`src/rtl/cmt_rob_pkg.sv`:
```
// ============================================================================
//  Module  : cmt_rob_pkg
//  Brief   : Shared widths, entry layout and depth helpers for the cmt_rob ROB.
//  Rev     : 1.0  initial release
// ============================================================================
`default_nettype none

`ifndef NCPU_LRF_AW
`define NCPU_LRF_AW 5
`endif
`ifndef NCPU_PRF_AW
`define NCPU_PRF_AW 6
`endif

package cmt_rob_pkg;
    localparam int LRF_AW = `NCPU_LRF_AW;
    localparam int PRF_AW = `NCPU_PRF_AW;

    localparam int CONFIG_P_ROB_DEPTH_DEF = 4;
    localparam int ROB_AW = CONFIG_P_ROB_DEPTH_DEF;
    localparam int DEPTH  = 1 << ROB_AW;

    // Packed entry layout, LSB first: pfree, prd_we, prd, lrd
    localparam int E_PFREE_LSB = 0;
    localparam int E_WE_BIT    = PRF_AW;
    localparam int E_PRD_LSB   = PRF_AW + 1;
    localparam int E_LRD_LSB   = 2 * PRF_AW + 1;
    localparam int ENTRY_W     = E_LRD_LSB + LRF_AW;

    function automatic int rob_aw(input int p_depth);
        return p_depth;
    endfunction
endpackage

`default_nettype wire

```
`src/rtl/cmt_rob_sel.sv`:
```
// ============================================================================
//  Module  : cmt_rob_sel
//  Brief   : Head-window read and in-order fire chain (exception cut when
//            CMT_ROB_EXC_EN is defined).
//  Rev     : 1.0  initial release
// ============================================================================
`default_nettype none

module cmt_rob_sel
    import cmt_rob_pkg::*;
#(
    parameter int CONFIG_P_COMMIT_WIDTH = 1,
    parameter int CONFIG_P_ROB_DEPTH    = 4,
    localparam int CW    = 1 << CONFIG_P_COMMIT_WIDTH,
    localparam int ID_W  = rob_aw(CONFIG_P_ROB_DEPTH),
    localparam int N_ENT = 1 << ID_W
) (
    input  logic [ID_W-1:0]          head,
    input  logic [N_ENT-1:0]         valid,
    input  logic [N_ENT-1:0]         done,
`ifdef CMT_ROB_EXC_EN
    input  logic [N_ENT-1:0]         exc,
    output logic                     cmt_exc,
`endif
    input  logic [N_ENT*ENTRY_W-1:0] entries,
    output logic [CW-1:0]            fire,
    output logic [ID_W:0]            fire_cnt,
    output logic [CW*LRF_AW-1:0]     lrd,
    output logic [CW*PRF_AW-1:0]     prd,
    output logic [CW-1:0]            prd_we,
    output logic [CW*PRF_AW-1:0]     pfree
);

    logic [ID_W-1:0]    w_idx;
    logic [ENTRY_W-1:0] w_ent;
    logic               w_ok;
    logic               w_chain;
    logic               w_exc_hit;

    always_comb begin
        fire      = '0;
        fire_cnt  = '0;
        lrd       = '0;
        prd       = '0;
        prd_we    = '0;
        pfree     = '0;
        w_idx     = '0;
        w_ent     = '0;
        w_ok      = 1'b0;
        w_chain   = 1'b1;
        w_exc_hit = 1'b0;
        for (int k = 0; k < CW; k++) begin
            w_idx = head + ID_W'(k);
            w_ent = entries[w_idx*ENTRY_W +: ENTRY_W];
            lrd[k*LRF_AW +: LRF_AW]   = w_ent[E_LRD_LSB +: LRF_AW];
            prd[k*PRF_AW +: PRF_AW]   = w_ent[E_PRD_LSB +: PRF_AW];
            prd_we[k]                 = w_ent[E_WE_BIT];
            pfree[k*PRF_AW +: PRF_AW] = w_ent[E_PFREE_LSB +: PRF_AW];
            w_ok = w_chain & valid[w_idx] & done[w_idx];
`ifdef CMT_ROB_EXC_EN
            // The faulting entry stays put; everything older still retires.
            if (w_ok && exc[w_idx]) begin
                w_exc_hit = 1'b1;
                w_ok      = 1'b0;
            end
`endif
            fire[k]  = w_ok;
            w_chain  = w_ok;
            fire_cnt = fire_cnt + {{ID_W{1'b0}}, w_ok};
        end
    end

`ifdef CMT_ROB_EXC_EN
    assign cmt_exc = w_exc_hit;
`endif

endmodule

`default_nettype wire

```
`src/rtl/cmt_rob.sv`:
```
// ============================================================================
//  Module  : cmt_rob
//  Brief   : In-order reorder buffer closing the rename/commit loop.
//            Optional exception cut enabled by macro CMT_ROB_EXC_EN.
//  Rev     : 1.0  initial release
// ============================================================================
`default_nettype none

module cmt_rob
    import cmt_rob_pkg::*;
#(
    parameter int CONFIG_P_ISSUE_WIDTH     = 1,
    parameter int CONFIG_P_COMMIT_WIDTH    = 1,
    parameter int CONFIG_P_WRITEBACK_WIDTH = 1,
    parameter int CONFIG_P_ROB_DEPTH       = 4,
    localparam int IW    = 1 << CONFIG_P_ISSUE_WIDTH,
    localparam int CW    = 1 << CONFIG_P_COMMIT_WIDTH,
    localparam int WW    = 1 << CONFIG_P_WRITEBACK_WIDTH,
    localparam int ID_W  = rob_aw(CONFIG_P_ROB_DEPTH),
    localparam int N_ENT = 1 << ID_W
) (
    input  logic                            clk,
    input  logic                            rst,
    input  logic                            flush,
    input  logic [IW-1:0]                   rob_push,
    input  logic [CONFIG_P_ISSUE_WIDTH:0]   rob_push_size,
    input  logic [IW*LRF_AW-1:0]            rob_lrd,
    input  logic [IW*PRF_AW-1:0]            rob_prd,
    input  logic [IW-1:0]                   rob_prd_we,
    input  logic [IW*PRF_AW-1:0]            rob_pfree,
    output logic                            rob_ready,
    output logic [IW*ID_W-1:0]              rob_id,
    input  logic [WW-1:0]                   wb_valid,
    input  logic [WW*ID_W-1:0]              wb_rob_id,
`ifdef CMT_ROB_EXC_EN
    input  logic [WW-1:0]                   wb_exc,
    output logic                            cmt_exc,
`endif
    output logic [CW-1:0]                   cmt_fire,
    output logic [CW*LRF_AW-1:0]            cmt_lrd,
    output logic [CW*PRF_AW-1:0]            cmt_prd,
    output logic [CW-1:0]                   cmt_prd_we,
    output logic [CW*PRF_AW-1:0]            cmt_pfree,
    output logic [ID_W:0]                   rob_count
);

    logic [ID_W-1:0]          r_head;
    logic [ID_W-1:0]          r_tail;
    logic [ID_W:0]            r_count;
    logic [N_ENT-1:0]         r_valid;
    logic [N_ENT-1:0]         r_done;
    logic [ENTRY_W-1:0]       r_ent [N_ENT];
    logic [N_ENT*ENTRY_W-1:0] w_ent_flat;
    logic [ID_W:0]            w_free;
    logic [ID_W:0]            w_push_n;
    logic [ID_W:0]            w_fire_n;
    logic                     w_push_ok;
    logic                     w_clear;
    logic [ID_W-1:0]          w_push_idx [IW];
    logic [ID_W-1:0]          w_cmt_idx [CW];

`ifdef CMT_ROB_EXC_EN
    logic [N_ENT-1:0]         r_exc;
    logic                     w_exc;
    assign w_clear = flush | w_exc;
    assign cmt_exc = w_exc;
`else
    assign w_clear = flush;
`endif

    // Readiness looks only at registered occupancy; no same-cycle commit credit.
    assign w_free    = (ID_W+1)'(N_ENT) - r_count;
    assign rob_ready = (w_free >= (ID_W+1)'(IW));
    assign rob_count = r_count;
    assign w_push_ok = rob_ready & ~w_clear;
    assign w_push_n  = w_push_ok ? (ID_W+1)'(rob_push_size) : '0;

    for (genvar e = 0; e < N_ENT; e++) begin : g_flat
        assign w_ent_flat[e*ENTRY_W +: ENTRY_W] = r_ent[e];
    end

    for (genvar i = 0; i < IW; i++) begin : g_push_lane
        assign w_push_idx[i]             = r_tail + ID_W'(i);
        assign rob_id[i*ID_W +: ID_W]    = w_push_idx[i];
    end

    for (genvar k = 0; k < CW; k++) begin : g_cmt_lane
        assign w_cmt_idx[k] = r_head + ID_W'(k);
    end

    cmt_rob_sel #(
        .CONFIG_P_COMMIT_WIDTH (CONFIG_P_COMMIT_WIDTH),
        .CONFIG_P_ROB_DEPTH    (CONFIG_P_ROB_DEPTH)
    ) u_sel (
        .head     (r_head),
        .valid    (r_valid),
        .done     (r_done),
`ifdef CMT_ROB_EXC_EN
        .exc      (r_exc),
        .cmt_exc  (w_exc),
`endif
        .entries  (w_ent_flat),
        .fire     (cmt_fire),
        .fire_cnt (w_fire_n),
        .lrd      (cmt_lrd),
        .prd      (cmt_prd),
        .prd_we   (cmt_prd_we),
        .pfree    (cmt_pfree)
    );

    always_ff @(posedge clk) begin
        if (rst || w_clear) begin
            r_head  <= '0;
            r_tail  <= '0;
            r_count <= '0;
            r_valid <= '0;
            r_done  <= '0;
`ifdef CMT_ROB_EXC_EN
            r_exc   <= '0;
`endif
        end else begin
            r_head  <= r_head + w_fire_n[ID_W-1:0];
            r_tail  <= r_tail + w_push_n[ID_W-1:0];
            r_count <= r_count + w_push_n - w_fire_n;
            for (int w = 0; w < WW; w++) begin
                if (wb_valid[w] && r_valid[wb_rob_id[w*ID_W +: ID_W]]) begin
                    r_done[wb_rob_id[w*ID_W +: ID_W]] <= 1'b1;
`ifdef CMT_ROB_EXC_EN
                    r_exc[wb_rob_id[w*ID_W +: ID_W]]  <= wb_exc[w];
`endif
                end
            end
            for (int k = 0; k < CW; k++) begin
                if (cmt_fire[k]) begin
                    r_valid[w_cmt_idx[k]] <= 1'b0;
                    r_done[w_cmt_idx[k]]  <= 1'b0;
                end
            end
            for (int i = 0; i < IW; i++) begin
                if (w_push_ok && rob_push[i]) begin
                    r_valid[w_push_idx[i]] <= 1'b1;
                    r_done[w_push_idx[i]]  <= 1'b0;
`ifdef CMT_ROB_EXC_EN
                    r_exc[w_push_idx[i]]   <= 1'b0;
`endif
                end
            end
        end
    end

    // Payload needs no reset: valid gates every use of it.
    always_ff @(posedge clk) begin
        for (int i = 0; i < IW; i++) begin
            if (w_push_ok && rob_push[i]) begin
                r_ent[w_push_idx[i]] <= {rob_lrd[i*LRF_AW +: LRF_AW],
                                         rob_prd[i*PRF_AW +: PRF_AW],
                                         rob_prd_we[i],
                                         rob_pfree[i*PRF_AW +: PRF_AW]};
            end
        end
    end

    always_ff @(posedge clk) begin
        if (!rst && !flush && (rob_push_size != '0)) begin
            assert (rob_ready);
        end
    end

endmodule

`default_nettype wire
```
`config.mk`:
```
export PLATFORM = asap7
export DESIGN_NAME = cmt_rob
export DESIGN_NICKNAME = d
export VERILOG_FILES = /design/src/rtl/cmt_rob_pkg.sv /design/src/rtl/cmt_rob_sel.sv /design/src/rtl/cmt_rob.sv
export SDC_FILE = /design/constraint.sdc
export NUM_CORES = 1
export LEC_CHECK = 0
export ABC_CLOCK_PERIOD_IN_PS = 400
export BUFFER_PORTS_ARGS = -buffer_cell BUFx4_ASAP7_75t_R
export CORE_MARGIN = 1.2
export CORE_UTILIZATION = 57
export CORNER = BC
export DETAILED_ROUTE_END_ITERATION = 6
export MAX_ROUTING_LAYER = M5
export PLACE_DENSITY_LB_ADDON = 0.1
export SLEW_MARGIN = 0
export SYNTH_ARGS = -nofsm -noshare
export SYNTH_HDL_FRONTEND = slang
export SYNTH_SLANG_ARGS = --single-unit
```
`constraint.sdc`:
```
# times in ps, capacitances in fF
create_clock -name clk -period 400 [get_ports clk]
set_clock_uncertainty 15 [all_clocks]
set_input_delay 60 -clock clk [delete_from_list [all_inputs] [get_ports clk]]
set_output_delay 60 -clock clk [all_outputs]
set_load 5 [all_outputs]
```
======== Word-level counts from Yosys, hierarchy flattened ========
Memory sizes are Yosys's and may differ from the RTL's.
Cells that the tools add are included.
word-level totals
  register bits after elaboration ......... 45
  bits in writable memories ............... 288
  input bits .............................. 53
  word-level logic and storage cells ...... 108
  memories ................................ 1
memory list
  memory  depth  width  read ports  clocked after Yosys merged registers in  wr ports  RTL line       source
  r_ent   16     18     16          0                                        2         cmt_rob.sv:52  logic [ENTRY_W-1:0] r_ent [N_ENT];
operators by class
  add/sub/neg operators ................... 8
  multiply operators ...................... 2
  order comparisons ....................... 13
  shift operators ......................... 2
  muxes and demuxes ....................... 47
  bitwise gates (word level) .............. 19
  reductions and logical operators ........ 11
operators by type and width
  operator                                             count
  indexed part select 288 x 10 -> 18 bit               2
  two-way mux 16 bit                                   18
  AND 16 bit                                           6
  NOT 16 bit                                           4
  OR 16 bit                                            4
  < comparator 4 x 5 -> 1 bit, second input constant   6
  binary-select mux 1 bit (select 4 bit)               6
  demux 1 bit (select 4 bit)                           6
  >= comparator 4 x 1 -> 1 bit, second input constant  6
  multiplier 4 x 4 -> 8 bit, second input constant     2
  two-way mux 1 bit                                    16
  logical AND 1 bit                                    10
  adder 4 x 1 -> 4 bit, second input constant          2
  adder 5 x 2 -> 5 bit                                 1
  >= comparator 5 x 2 -> 1 bit, second input constant  1
  subtractor 5 bit                                     1
  subtractor 5 bit, first input constant               1
  adder 4 x 2 -> 4 bit                                 1
  adder 4 bit                                          1
  AND 1 bit                                            4
  adder 1 x 1 -> 2 bit                                 1
  two-way mux 2 bit                                    1
  logical OR 1 bit                                     1
  NOT 1 bit                                            1

======== Logic depth before layout (Yosys ltp) ========
Gate-level depths: netlist (run 1).
  depth in word-level cells ............... 21
  mapped depth ............................ 15
  depth with buffers taken out ............ 12

======== Cells and area by module ========
Synthesis (run 1) repeated with hierarchy kept, for this count alone.
second synthesis, totals
  cells, all modules ...................... 2993
  area total of the unflattened synthesis .. 350.970 sq um
modules (own cells, without submodules)
  module       instances  cells each  area an instance (sq um)  seq. area each (sq um)
  cmt_rob      1          2127        263.752                   97.103
  cmt_rob_sel  1          866         87.218                    0.000

======== Worst setup path after synthesis (run 1) ========
OpenSTA, ideal clock, no wires.
  path kind ............................... register to register
  start point ............................. reg r_head[1]
  end point ............................... reg r_count[3], in the netlist rob_count[3]
  library setup time ...................... 15.0 ps
  arrival ................................. 372.5 ps
  data required time ...................... 370.0 ps
  slack ................................... -2.5 ps
  stages on the path, launching flop included .. 16
  path buffers ............................ 3
  path through ............................ DFFHQNx1 > BUFx12f > BUFx6f > NAND2x1 > OA211x2 > NOR3x1 > OR5x1 > AND2x2 > OR2x2 > BUFx6f > FAx1 > FAx1 > FAx1 > XNOR2x2 > XNOR2x2 > AND2x2
between the ends
  cells in the longest elaborated chain, start to end .. 7
  elaborated cells on any way between the ends .. 14
RTL lines
  what                                                                                   RTL line                              source
  start, declared                                                                        cmt_rob.sv:47                         logic [ID_W-1:0] r_head;
  start signal, assigned                                                                 cmt_rob.sv:122                        r_head <= r_head + w_fire_n[ID_W-1:0];
  adder 4 x 1 -> 4 bit / binary-select mux 1 bit (select 4 bit) (equally long branches)  cmt_rob_sel.sv:53, cmt_rob_sel.sv:59
  binary-select mux 1 bit (select 4 bit) / two-way mux 1 bit (equally long branches)     cmt_rob_sel.sv:59                     w_ok = w_chain & valid[w_idx] & done[w_idx];
  two-way mux 1 bit (implied by the code) / AND 1 bit (equally long branches)            cmt_rob_sel.sv:59
  AND 1 bit (2 in series)                                                                cmt_rob_sel.sv:59
  adder 1 x 1 -> 2 bit *                                                                 cmt_rob_sel.sv:69                     fire_cnt = fire_cnt + {{ID_W{1'b0}}, w_ok};
  subtractor 5 bit *                                                                     cmt_rob.sv:124                        r_count <= r_count + w_push_n - w_fire_n;
  end signal, assigned                                                                   cmt_rob.sv:124
  end, declared                                                                          cmt_rob.sv:49                         logic [ID_W:0] r_count;
Every way passes the cells marked *; elsewhere a longest branch is shown, timed or not. The select of a mux whose other input is x is not followed.
A chain may end at the register's enable or synchronous reset.

======== Worst setup path after layout (run 1) ========
  start point ............................. reg r_head[0]
  end point ............................... out cmt_prd[5]
between the ends
  cells in the longest elaborated chain, start to end .. 2
RTL lines
  what                                    RTL line           source
  multiplier 4 x 4 -> 8 bit               cmt_rob_sel.sv:54  w_ent = entries[w_idx*ENTRY_W +: ENTRY_W];
  indexed part select 288 x 10 -> 18 bit  cmt_rob_sel.sv:54
  end, declared                           cmt_rob.sv:41      output logic [CW*PRF_AW-1:0] cmt_prd,
No other way between the ends.

==> summary.txt, run 1 <==
Setup path
  • CP Launch Type: register
  • Top Family by Delay on Critical Path: compound AO/OA/AOI/OAI gates
  • Critical R2R Capture: rob_count[3]$_SDFF_PP0_
  • Most used cell, CP: OA211x2
  • WS Path Type: register to output port
  • Crit path required time: 325 ps
  • Reg-to-reg startpoint: r_head[1]$_SDFF_PP0_
  • Peak fanout along the critical path: 62
  • R2R setup slack: -9 ps
  • Worst path slowest cell: DFFHQNx3
  • R2R cell count: 14
  • Crit end category: output port
  • Critical path, cell by cell: BUFx6f, BUFx24, OA211x2, OR3x1, OA211x2, AO21x1, BUFx4f
  • Critical Path AT: 336 ps
  • Crit path buf inv count: 3
  • CP max stage delay: 55 ps

Finish
  • Final core occ: 62.9%
  • Register area: 97.2 sq um
  • Post-layout nets: 2,776
  • Multi-input logic area: 195 sq um
  • Most frequent cells in the layout: DFFHQNx1, AO21x1, AND2x2, NAND2x1, OA211x2
  • # fillers: 2,970
  • Fin area: 349 sq um
  • Most common cell after layout, fill and taps aside: DFFHQNx1
  • Number of diodes: 0
  • Share of cells above drive strength 1: 39.0%
  • Area growth, synth to finish: 9.09%

Place
  • GPL Wtd Cong: 0.701
  • Dpl cell area: 325 sq um
  • I/O Buffers: 104
  • Post-DP HPWL: 6700 um

Hold path
  • Hold Path Origin: rob_prd_we[1]
  • Hold EP: r_ent[0][6]$_DFFE_PP_
  • Hold Crit Depth: 2
  • Worst Hold Class: input port to register

Power and ir drop
  • Maximum VDD drop: 0.00411 V
  • Static Leak: 0.278 uW
  • Overall Power: 3270 uW
  • PwrDens: 9370 nW/um^2

Yosys
  • Synthesized Nets: 2,745
  • Async SR Flop Fraction: 0%
  • Synthesized cell area: 320 sq um
  • Biggest area consumer among synthesized cells: DFFHQNx1
  • Post-synthesis cell count: 2,688
  • Sequential fraction of the synthesis area: 30.3%
  • Post-synthesis register bit count: 333
  • Ys flop type: DFFHQNx1
  • Unique cell type count in the Yosys netlist: 45
  • Synthesized area per cell: 0.119 sq um
  • YS warnings: 1
  • Synth area leaders: DFFHQNx1, AO21x1, OA211x2
  • Synth top area share: 30.3%

CTS
  • CTS tree: done
  • CTS Root Cell: BUFx8
  • Worst skew pair latency: 73 ps
  • H-tree levels: 1
  • Clock tree buffer depth: 3
  • Clock transition at the registers of the reported paths: 14 ps
  • TritonCTS Sinks: 333
  • CTS buffer count: 20

Detailed routing
  • Initial DRC Count: 659
  • 1st-pass router iterations: 5
  • Wirelength, routed: 11,200 um
  • Final ANT Viol Nets: 0
  • DR DRC count: 0
  • DR WL/cell: 3.86 um
  • Vias: 28,101
  • Vias/cell: 9.68

Global route
  • GR Overflow Total: 0
  • Global-route wire length before repair: 15,100 um
  • Largest net degree at the start of global routing: 123
  • GRT Overall Usage: 23.9%
  • Number of global-route vias before repair: 23,402

Timing
  • Setup TNS: -70.6 ps
  • Max Slew Vio Count: 0
  • Tmin final: 411 ps
  • Post-route clock period utilization: 103%
  • Worst-Margin Slew: 153 ps
  • RSZ-0062 raised after global routing: true
  • Final Hold Fails: 0
  • Final Setup Violations: 14
  • Slew headroom: 52.1%
  • Max Clock Freq: 2.44 GHz
  • Setup ws final: -10.6 ps

Status
  • Failing checks: setup timing
  • Status: finished with violations

Floorplanning
  • Core Region: 556 sq um
  • Initial Util: 57.6%
  • Die Height: 26.1 um
  • Die width: 26.1 um
  • Die ar.: 681 sq um
  • Row cnt: 87
  • I/O pin count: 105

Job
  • Maxcap violations: 0
[worst max path at each step]
stage                                    start  slack, ps                      end  cells after the start
final                     r_head[0]$_SDFF_PP0_        -11               cmt_prd[5]                      7
after global routing      r_head[1]$_SDFF_PP0_        -14  rob_count[3]$_SDFF_PP0_                     14
after CTS                 r_head[1]$_SDFF_PP0_         -6  rob_count[3]$_SDFF_PP0_                     13
after detailed placement  r_head[1]$_SDFF_PP0_        -13  rob_count[3]$_SDFF_PP0_                     13
after global placement    r_head[1]$_SDFF_PP0_         -9  rob_count[4]$_SDFF_PP0_                     14
after floorplan           r_head[1]$_SDFF_PP0_          6  rob_count[3]$_SDFF_PP0_                     15
[metrics by stage]
stage          hold WS, ps  std cells  setup WS (ps)
2_1_floorplan         18.3       2688           5.63
3_3_place_gp          19.1       2788          -8.68
3_5_place_dp          19.4       2788          -12.7
4_1_cts             0.0220       2856          -5.71
5_1_grt              0.112       2904          -14.0
6_report              1.35       2904          -10.6
[cells by family after synthesis]
kind of cell	count (synthesis)	share of synthesized area, %
AOI/OAI and AO/OA	967	34.4
and+or+nand+nor	899	25.1
buffers and inverters	473	9.33
DFF	333	30.3
xor gates and xnor gates	12	0.606
adders and majority gates	4	0.255
[synthesized netlist by cell type (3+ instances only)]
master / number
AO32x1: 37
FAx1: 4
OAI21x1: 18
OAI22x1: 38
AND4x1: 28
NAND2x1: 207
OA21x2: 164
OR4x1: 13
AOI21x1: 58
BUFx3: 19
AO21x1: 276
AND2x2: 262
OR5x1: 5
AOI211x1: 4
OA211x2: 198
OR3x1: 145
XNOR2x2: 9
INVx1: 188
INVx2: 3
NOR3x1: 8
AO222x2: 26
AND5x1: 8
DFFHQNx1: 333
BUFx2: 256
OR2x2: 39
AND3x1: 54
AND4x2: 3
AOI22x1: 129
NOR2x1: 124
AO221x1: 9
[flip-flops by register name, summed over array words and instances, names as in the netlist]
name       count
r_valid       16
r_ent        288
r_head         4
r_done        16
r_tail         4
rob_count      5
[power by group]
part	internal (uW)	switching [uW]	leakage [uW]
Clock	507	486	0.00740
Combinational	426	332	0.223
Sequential	1430	96.3	0.0470
[final cells by class]
cell class	count	share of cell area [%]
Multi-Input combinational cell	1883	55.8
Inverter	192	2.50
Timing Repair Buffer	289	10.2
Sequential cell	333	27.8
Clock inverter	4	0.175
Tap cell	174	1.45
Clock buffer	29	2.08
[metal layers]
| metal | up-vias | GRT usage [%] | wire length [um] |
|---|---|---|---|
| M3 | 3103 | 35.9 | 5190 |
| M4 | 378 | 8.20 | 2190 |
| M2 | 15110 | 41.9 | 3450 |
| M5 | 0 | 3.66 | 367 |
| M7 | - | - | 0 |
| M6 | 0 | - | 0 |
| M1 | 9510 | - | - |
[timing repair]
item,4_1_cts,5_1_grt
pin swaps,26,30
gates resized for setup,108,107
cloned,13,12
setup endpoints to repair,39,40
hold endpoints to repair,5,0
setup buffers,20,38
hold buffers,2,0
No activity file was read; power rests on OpenSTA's default activity.
==> run 2, diff against run 1 <==
- CORE_ASPECT_RATIO: unset -> 0.75
==> run 2 against run 1 <==
The flow still finishes with violations (setup timing). Count of clock-buffer cells in the layout is 3 lower. Via count decreased by 0.29%. Maximum frequency fell by 0.64%. Flip-flop and latch count unchanged. Setup slack lost 2.6 ps. Non-clock buffer count fell by 41. Core utilization is 0.85 points lower. Critical path depth grew 4. Register-to-register slack hardly changed. Sequential share of layout area up 0.50 points. Power down 1.8%. Critical endpoint is now cmt_lrd[2]. Highest routed layer unchanged.
==> summary.txt, run 2 (synthesis gave the netlist of run 1 again) <==
CTS
  • CTS tree: done (unchanged)
  • CTS buffer count: 18 (was 20)
  • Clock transition at the registers of the reported paths: 16 ps (was 14 ps)
  • Clock tree buffer depth: 3 (unchanged)
  • CTS Root Cell: BUFx8 (unchanged)
  • TritonCTS Sinks: 333 (unchanged)
  • Worst skew pair latency: 70 ps (was 73 ps)
  • H-tree levels: 1 (unchanged)

Floorplanning
  • I/O pin count: 105 (unchanged)
  • Core Region: 553 sq um (was 556 sq um)
  • Die ar.: 683 sq um (was 681 sq um)
  • Die Height: 22.9 um (was 26.1 um)
  • Die width: 29.8 um (was 26.1 um)
  • Initial Util: 57.9% (was 57.6%)
  • Row cnt: 75 (was 87)

Setup path
  • Crit path buf inv count: 5 (was 3)
  • Critical path, cell by cell: BUFx4f, BUFx6f, BUFx16f, AND2x4, AO21x1, OR2x2, OA211x2, INVx1, OA21x2, AO21x1, BUFx6f (was BUFx6f, BUFx24, OA211x2, OR3x1, OA211x2, AO21x1, BUFx4f)
  • CP Launch Type: register (unchanged)
  • Crit end category: output port (unchanged)
  • Crit path required time: 325 ps (about the same)
  • WS Path Type: register to output port (unchanged)
  • Peak fanout along the critical path: 29 (was 62)
  • Top Family by Delay on Critical Path: compound AO/OA/AOI/OAI gates (unchanged)
  • Critical Path AT: 338 ps (was 336 ps)
  • Worst path slowest cell: DFFHQNx3 (unchanged)
  • CP max stage delay: 51 ps (was 55 ps)

Finish
  • Number of flip-flops in the largest register: 288 (unchanged)
  • Most common cell after layout, fill and taps aside: DFFHQNx1 (unchanged)
  • Final core occ: 62.0% (was 62.9%)
  • Number of diodes: 0 (unchanged)
  • Cell Count, Final, Fillers Out: 2,875 (was 2,904)
  • Fin area: 343 sq um (was 349 sq um)
  • Most frequent cells in the layout: DFFHQNx1, AO21x1, AND2x2, NAND2x1, OA211x2 (unchanged)
  • Share of cells above drive strength 1: 37.8% (was 39.0%)
  • Post-layout nets: 2,733 (was 2,776)
  • Area growth, synth to finish: 7.18% (was 9.09%)

Power and ir drop
  • Flop pwr share: 47.4% (was 46.5%)
  • Sw Ratio: 28.2% (was 27.9%)
  • Comb power frac: 23.5% (was 23.2%)
  • P_sw: 905 uW (was 914 uW)
  • Static Leak: 0.266 uW (was 0.278 uW)
  • Maximum VDD drop: 0.00619 V (was 0.00411 V)
  • Power share of the clock group: 29.1% (was 30.3%)
  • PwrDens: 9360 nW/um^2 (was 9370 nW/um^2)
  • Pint: 2310 uW (was 2360 uW)

Status
  • Failing checks: setup timing (unchanged)
  • Status: finished with violations (unchanged)

Detailed routing
  • Wirelength, routed: 11,100 um (was 11,200 um)
  • M2 WL: 3620 um (was 3450 um)
  • 1st-pass router iterations: 6 (was 5)
  • Initial DRC Count: 814 (was 659)
  • M3 WL post-DR: 4800 um (was 5190 um)
  • Vias: 28,020 (was 28,101)
  • Final ANT Viol Nets: 0 (unchanged)
  • Vias/cell: 9.75 (was 9.68)
  • DR WL/cell: 3.85 um (was 3.86 um)
  • M4 WL post-DR: 2340 um (was 2190 um)
  • DR DRC count: 0 (unchanged)

Job
  • Maxcap violations: 0 (unchanged)

Timing
  • Final Hold Fails: 0 (unchanged)
  • Setup ws final: -13.3 ps (was -10.6 ps)
  • Max Clock Freq: 2.42 GHz (was 2.44 GHz)
  • Post-route clock period utilization: 103% (about the same)
  • Max Slew Vio Count: 0 (unchanged)
  • RSZ-0062 raised after global routing: true (unchanged)
  • Worst-Margin Slew: 202 ps (was 153 ps)
  • Slew headroom: 37.0% (was 52.1%)
  • Final Setup Violations: 15 (was 14)
  • Hold slack final: 2.96 ps (was 1.35 ps)
  • Tmin final: 413 ps (was 411 ps)

Place
  • I/O Buffers: 104 (unchanged)
  • Dpl cell area: 324 sq um (was 325 sq um)
  • GPL Wtd Cong: 0.715 (was 0.701)
  • Post-DP HPWL: 6880 um (was 6700 um)
  • Dpl cells: 2,788 (unchanged)

Global route
  • Largest net degree at the start of global routing: 69 (was 123)
  • GR Overflow Total: 0 (unchanged)
  • Global-route wire length before repair: 15,100 um (about the same)
  • GRT Overall Usage: 23.7% (was 23.9%)
  • Number of global-route vias before repair: 23,355 (was 23,402)

Hold path
  • Worst Hold Class: input port to register (unchanged)
[run 2: cell count changes in the layout (fill, tap and decap cells not counted), sizes merged]
| cell | before | now |
|---|---|---|
| BUF | 318 | 274 |
| CKINVDC | 1 | 0 |
| INV | 195 | 197 |
[run 2: what timing repair did]
item,4_1_cts,5_1_grt
hold buffers,2,2
hold endpoints to repair,2,3
setup buffers,16,13
gates resized for setup,111,66
endpoints found under the setup margin,40,40
pin swaps,30,47
gates cloned,13,11
[run 2: layer usage]
layer / up-vias / share of wire, % / global-route usage [%]
M3: 3255 / 43 / 33.1
M2: 15009 / 33 / 43.7
M4: 333 / 21 / 9.57
M5: 0 / 2.9 / 3.07
M7: - / 0 / -
M6: 0 / 0 / -
M1: 9423 / - / -
[run 2: power groups by stage]
stage	clock, uW	combinational, uW	sequential, uW
floorplan	0	596	1550
global placement	0	722	1560
detailed placement	0	728	1560
CTS	923	736	1520
global route	959	779	1520
finish	936	756	1520
[run 2: path summary, 6_finish.rpt]
path	from	endpoint	slack [ps]	cells past startpoint
max reg2reg	r_head[1]$_SDFF_PP0_	rob_count[3]$_SDFF_PP0_	-7	14
max	r_head[1]$_SDFF_PP0_	cmt_lrd[2]	-13	11
min	rob_prd[8]	r_ent[4][9]$_DFFE_PP_	3	2
min reg2reg	r_ent[9][2]$_DFFE_PP_	r_ent[9][2]$_DFFE_PP_	20	1
[run 2: area by class of cell]
cell class / count / area, sq um
multi-input combinational: 1883 / 195
clock buffer: 26 / 6.58
tap: 188 / 5.48
fill: 2988 / 210
clock inverter: 5 / 0.394
timing repair buffer: 248 / 29.8
sequential: 333 / 97.2
inverter: 192 / 8.70
[run 2: stage by stage]
step           setup WS, ps  setup TNS, ps  total power [uW]
6_report              -13.3          -56.2              3210
5_1_grt               -14.9           -100              3260
3_5_place_dp          -12.5          -23.6              2290
3_3_place_gp          -6.31          -10.9              2290
2_1_floorplan          5.63              0              2150
4_1_cts              -0.242         -0.242              3180
